**src/rtl/reorder_buffer.sv**
```systemverilog
// Reorder buffer: tracks in-flight instructions in a circular buffer and retires them in issue order; tag = slot + 1, tag 0 = no producer.
// Latency: issue and CDB writes land at the next edge; a ready head entry is committed with registered rf_modify* one edge later.
// Backpressure: issue_ready drops when full (a same-cycle commit does not reopen it); rdy_in=0 freezes all state. Macro ROB_QUERY_EN enables operand lookup.
module reorder_buffer #(
  parameter int ROB_SIZE = 16,
  parameter int TAG_W    = 5
) (
  input  logic             clk_in,
  input  logic             rst_in,
  input  logic             rdy_in,
  input  logic             issue_valid,
  input  logic [4:0]       issue_rd,
  input  logic             issue_has_rd,
  output logic             issue_ready,
  output logic [TAG_W-1:0] issue_entry,
  output logic             rf_reorder,
  output logic [TAG_W-1:0] rf_reorder_entry,
  output logic [4:0]       rf_reorder_rd,
  input  logic             cdb_valid,
  input  logic [TAG_W-1:0] cdb_entry,
  input  logic [31:0]      cdb_value,
  input  logic             flush_in,
  output logic             rf_modify,
  output logic [TAG_W-1:0] rf_modify_entry,
  output logic [4:0]       rf_modify_index,
  output logic [31:0]      rf_modify_value,
  input  logic [TAG_W-1:0] q1_entry,
  input  logic [TAG_W-1:0] q2_entry,
  output logic             q1_ready,
  output logic             q2_ready,
  output logic [31:0]      q1_value,
  output logic [31:0]      q2_value
);
  localparam int IDX_W = (ROB_SIZE > 1) ? $clog2(ROB_SIZE) : 1;
  localparam int CNT_W = IDX_W + 1;

  typedef struct packed {
    logic        busy;
    logic        ready;
    logic        has_rd;
    logic [4:0]  rd;
    logic [31:0] value;
  } rob_entry_t;

  rob_entry_t       entries [ROB_SIZE];
  logic [IDX_W-1:0] head;
  logic [IDX_W-1:0] tail;
  logic [CNT_W-1:0] count;

  logic             accept;
  logic             commit;
  logic             cdb_hit;
  logic [IDX_W-1:0] cdb_idx;
  rob_entry_t       head_ent;

  // Issue side: full check uses the registered count only, so a commit in
  // the same cycle never lets a full buffer accept.
  assign issue_ready      = (count != CNT_W'(ROB_SIZE));
  assign issue_entry      = TAG_W'(tail) + TAG_W'(1);
  assign accept           = issue_valid && issue_ready && rdy_in && !flush_in;
  assign rf_reorder       = accept && issue_has_rd && (issue_rd != 5'd0);
  assign rf_reorder_entry = issue_entry;
  assign rf_reorder_rd    = issue_rd;

  // Broadcasts to tag 0, out-of-range tags or idle slots are dropped.
  assign cdb_idx  = IDX_W'(cdb_entry - TAG_W'(1));
  assign cdb_hit  = cdb_valid && (cdb_entry != '0) && (cdb_entry <= TAG_W'(ROB_SIZE))
                    && entries[cdb_idx].busy;

  // Commit looks at the registered ready bit, so a CDB write is retired one edge later at the earliest.
  assign head_ent = entries[head];
  assign commit   = head_ent.busy && head_ent.ready;

  // Entry array, pointers, occupancy and the registered commit port.
  always_ff @(posedge clk_in or negedge rst_in) begin
    if (!rst_in) begin
      for (int i = 0; i < ROB_SIZE; i++) entries[i] <= '0;
      head            <= '0;
      tail            <= '0;
      count           <= '0;
      rf_modify       <= 1'b0;
      rf_modify_entry <= '0;
      rf_modify_index <= '0;
      rf_modify_value <= '0;
    end else if (!rdy_in) begin
      rf_modify <= 1'b0;
    end else if (flush_in) begin
      for (int i = 0; i < ROB_SIZE; i++) begin
        entries[i].busy  <= 1'b0;
        entries[i].ready <= 1'b0;
      end
      head      <= '0;
      tail      <= '0;
      count     <= '0;
      rf_modify <= 1'b0;
    end else begin
      rf_modify <= 1'b0;
      if (cdb_hit) begin
        entries[cdb_idx].value <= cdb_value;
        entries[cdb_idx].ready <= 1'b1;
      end
      // Placed after the CDB write so retiring the head wins on the same slot.
      if (commit) begin
        entries[head].busy  <= 1'b0;
        entries[head].ready <= 1'b0;
        head                <= head + IDX_W'(1);
        rf_modify           <= head_ent.has_rd && (head_ent.rd != 5'd0);
        rf_modify_entry     <= TAG_W'(head) + TAG_W'(1);
        rf_modify_index     <= head_ent.rd;
        rf_modify_value     <= head_ent.value;
      end
      if (accept) begin
        entries[tail].busy   <= 1'b1;
        entries[tail].ready  <= 1'b0;
        entries[tail].has_rd <= issue_has_rd;
        entries[tail].rd     <= issue_rd;
        entries[tail].value  <= '0;
        tail                 <= tail + IDX_W'(1);
      end
      case ({accept, commit})
        2'b10:   count <= count + CNT_W'(1);
        2'b01:   count <= count - CNT_W'(1);
        default: count <= count;
      endcase
    end
  end

`ifdef ROB_QUERY_EN
  logic [TAG_W-1:0] q_entry [2];
  logic [IDX_W-1:0] q_idx   [2];
  logic             q_rdy   [2];
  logic [31:0]      q_val   [2];

  assign q_entry[0] = q1_entry;
  assign q_entry[1] = q2_entry;
  assign q_idx[0]   = IDX_W'(q1_entry - TAG_W'(1));
  assign q_idx[1]   = IDX_W'(q2_entry - TAG_W'(1));

  // Operand lookup: a same-cycle broadcast to the queried tag bypasses the array.
  always_comb begin
    for (int i = 0; i < 2; i++) begin
      q_rdy[i] = 1'b0;
      q_val[i] = '0;
      if ((q_entry[i] != '0) && (q_entry[i] <= TAG_W'(ROB_SIZE)) && entries[q_idx[i]].busy) begin
        if (cdb_valid && (cdb_entry == q_entry[i])) begin
          q_rdy[i] = 1'b1;
          q_val[i] = cdb_value;
        end else if (entries[q_idx[i]].ready) begin
          q_rdy[i] = 1'b1;
          q_val[i] = entries[q_idx[i]].value;
        end
      end
    end
  end

  assign q1_ready = q_rdy[0];
  assign q1_value = q_val[0];
  assign q2_ready = q_rdy[1];
  assign q2_value = q_val[1];
`else
  logic unused_query;
  assign unused_query = ^{q1_entry, q2_entry};
  assign q1_ready     = 1'b0;
  assign q2_ready     = 1'b0;
  assign q1_value     = '0;
  assign q2_value     = '0;
`endif

endmodule
```
**config.mk**
```make
export PLATFORM = asap7
export DESIGN_NAME = reorder_buffer
export DESIGN_NICKNAME = d
export VERILOG_FILES = /design/src/rtl/reorder_buffer.sv
export SDC_FILE = /design/constraint.sdc
export NUM_CORES = 2
export LEC_CHECK = 0
export ABC_AREA = 1
export BUFFER_PORTS_ARGS = -buffer_cell BUFx4_ASAP7_75t_R
export CAP_MARGIN = 5
export CORE_ASPECT_RATIO = 1.4
export CORE_MARGIN = 1
export CORE_UTILIZATION = 28
export CORNER = WC
export CTS_CLUSTER_DIAMETER = 8
export DETAILED_ROUTE_END_ITERATION = 16
export GPL_TIMING_DRIVEN = 0
export PLACE_DENSITY = 0.55
export REMOVE_ABC_BUFFERS = 1
export SYNTH_ARGS = -nofsm -noshare
export SYNTH_HDL_FRONTEND = slang
export SYNTH_SLANG_ARGS = --single-unit
```
**constraint.sdc**
```tcl
# times in ps, capacitances in fF
create_clock -name clk_in -period 1340 [get_ports clk_in]
set_clock_uncertainty 20 [all_clocks]
set_input_delay 335 -clock clk_in [delete_from_list [all_inputs] [get_ports clk_in]]
set_output_delay 335 -clock clk_in [all_outputs]
set_load 3 [all_outputs]
```
==> flow_summary.toml <==
[layout]
multi_input_area_um2 = 302
layout.filler_cells = 9931
postLayoutCoreUtil_pct = 33.3
fin_area_um2 = 739
stdcell_count = 5637
finish.net_count = 5142
mostFrequentLayoutCells = "DFFASRHQNx1 (696), TIEHIx1 (696), OAI22x1 (657)"
area_delta_synth_final_pct = 18.0
drive_above_1_share_pct = 18.0
seqCellArea_um2 = 264
antennaDiodeCount = 0

[worst_setup_path]
critical_path.startpoint = "rdy_in"
worstReg2RegStart = "head[1]"
crit_buf_inv = 7
worstPathRequired_ps = 1425
max_stage_delay_ps = 180
crit_path_frequent_cell = "BUFx6f"
cp-start-kind = "input pin"
maximum_net_fanout_on_the_critical_path = 39
critical_path.cell_chain = "BUFx4 -> INVx2 -> BUFx12f -> NOR2x2 -> AND3x1 -> AND3x1 -> NOR2x1 -> BUFx6f -> BUFx6f -> BUFx6f -> BUFx6f -> OAI21x1 -> OAI22x1"
timing.rr.end = "rf_modify"
timing.critical_path.to_type = "register"
reg2reg_setup_slack_ps = 363
worst-endpoint-arrival_ps = 1297
ff2ff_path_depth = 12
kind_of_cell_with_the_highest_combined_delay_on_the_critical_path = "simple AND/OR/NAND/NOR gates"
critical_path_cell_count = 13
crit_slowest_cell = "AND3x1"
timing.setup.critical_path_class = "input pin to register"

[pwr]
cellInternalPower_uw = 968
worst_ir_drop_vdd_mv = 1.12
pwr-share-seq_pct = 39.8
power.switching_fraction_pct = 32.2
power_switching_uw = 463
post-layout-total-power_mw = 1.44
power_frac_clock_pct = 37.6
gate_power_share_pct = 22.6
power.density_mw_per_mm2 = 1950
p_leak_nw = 8320

[floorplanning]
die-area_mm2 = 0.00243
die_span_y_um = 58.0
initial_utilization_pct = 28.2
core_area_mm2 = 0.00222
die_x_um = 42.0
io-pin-count = 185
rows = 206

[drt]
wirelength_mm = 18.2
highest-signal-layer = "M5"
detailroute.via_count = 46737
routed-wl-m4_mm = 1.83
first_pass_iters = 4
route.m3.wl_mm = 9.16
remaining_drc_errors = 0
route.detailed.vias_per_inst = 8.29
drt_first_iter_violations = 908
drt-m2-wl_mm = 6.78
routedWlPerCell_um = 3.22
detail-route-antenna-nets = 0

[synthesis]
synth-seq-cells = 696
synthTopCellsByArea = "DFFASRHQNx1 (42%), OAI22x1 (15%), OAI21x1 (9.9%)"
count_of_yosys_warnings_during_synthesis = 1
synth_sequential_area_ratio_pct = 42.1
netlist.area_leader.share_pct = 42.1
yosysUniqueCellTypes = 42
syn_area_um2 = 626
yosysTopAreaCell = "DFFASRHQNx1"
postSynthCellCount = 4305
avgSynthCellArea_um2 = 0.145

[global_routing]
grt_overflow_total = 0
track_usage_pct = 8.73
pin_count_of_the_biggest_net_entering_global_routing = 87
grt_pass1_vias = 40032
grt_first_pass_wirelength_mm = 26.3

[placed_design]
routabilityCongestion = 0.538
port-buffer-count = 108
post-place-ws_ps = 56.2
dpl_cell_area_um2 = 709
hpwl_mm = 13.2
dpl.cell_count = 5544

[sta]
post-route-worst-setup-slack_ps = 127
period_needed_ps = 1213
slew_headroom_pct = 5.36
grt_setup_unrepaired = "false"
setup-tns-final_ps = 0
hold-worst-slack_ps = 61.8
worst_max_slew_pin_slew_ps = 303
report.final.setup_viol = 0
layout_worst_path_cycle_share_pct = 90.5
final_max_slew_viol_count = 0
final_hold_viol_count = 0
fmax_mhz = 825

[cts]
max-clock-path-buffers = 3
cts-resized-gates = 0
worst_skew_pair.late_latency_ps = 129
cts_root_buf = "BUFx16f"
post_cts.repair.setup_buffers = 0
hold_bufs_inserted_after_cts = 0
clkTransAtPathRegs_ps = 19
cts_tree = "done"
number_of_buffers_created_by_cts = 51
h-tree-depth = 2
clkSinkCount = 696

[min_path]
worstHoldPathType = "register to register"
holdPathEnd = "entries[455]"
whs_path_depth = 1
hold_path_startpoint = "entries[455]"

[outcome]
outcome = "finished, final reports clean"

[job]
drv_cap = 0
cell type report:
type,count,area share [%]
multi-input cells,2637,40.9
flip-flops and latches,696,35.7
repair buffers,436,9.84
tie cells,762,4.51
clock buffers,61,3.16
inverters,497,3.00
well taps,516,2.04
clock inverters,32,0.888
per-layer routing:
layer / GRT usage (%) / vias up
M2: 20.9 / 27857
M3: 18.2 / 2984
M1: - / 15647
M6: 0 / 0
M7: 0 / -
M4: 2.00 / 249
M5: 1.37 / 0
sequential cells by signal, indices dropped and copies added, names as in the netlist:
| register | count |
|---|---|
| head | 4 |
| count | 5 |
| tail | 4 |
| rf_modify_entry | 5 |
| rf_modify_index | 5 |
| entries | 640 |
| rf_modify_value | 32 |
| rf_modify | 1 |
worst max path at each step:
stage,to
6_report,entries[184]
5_1_grt,rf_reorder
2_1_floorplan,rf_modify_entry[4]
3_3_place_gp,entries[104]
3_5_place_dp,entries[184]
4_1_cts,rf_reorder
logic make-up after synthesis:
group                    Yosys count  synth area share, %
AND/OR/NAND/NOR                  876                 12.5
flip-flops                       696                 42.1
other                              2               0.0140
AO/OA/AOI/OAI                   1753                 35.5
XOR/XNOR                           6                0.154
buffers and inverters            970                 9.67
adder cells (fa/ha/maj)            2               0.0652
synth_stat cells:
master,instances
DFFASRHQNx1,696
OA21x2,88
BUFx2,349
OR5x1,1
BUFx6f,24
INVx3,1
AND3x1,176
AOI22x1,15
NAND3x2,1
AO221x1,65
AO32x1,4
OR2x2,1
AND4x1,5
OR3x1,3
AND2x4,9
AND3x2,1
BUFx4f,8
TIELOx1,1
OAI21x1,529
NOR2x2,5
NAND2x1,62
AOI21x1,70
BUFx5,2
BUFx8,4
XOR2x2,6
AO22x1,64
NAND3x1,5
INVx2,7
AO21x1,201
OR3x2,1
BUFx3,84
OAI22x1,657
AO21x2,6
INVx1,489
AND2x2,237
TIEHIx1,1
NOR2x1,367
BUFx12f,2
AOI211x1,34
FAx1,2
NAND2x2,2
OA22x2,20
power by group through the flow:
stage / Combinational [mW] / Sequential, mW / Clock (mW)
detailed placement: 0.323 / 0.581 / 0
global route: 0.342 / 0.579 / 0.562
CTS: 0.325 / 0.573 / 0.546
floorplan: 0.307 / 0.583 / 0
global placement: 0.382 / 0.600 / 0
finish: 0.325 / 0.573 / 0.541
Note: power is estimated with default switching activity, not from simulation.
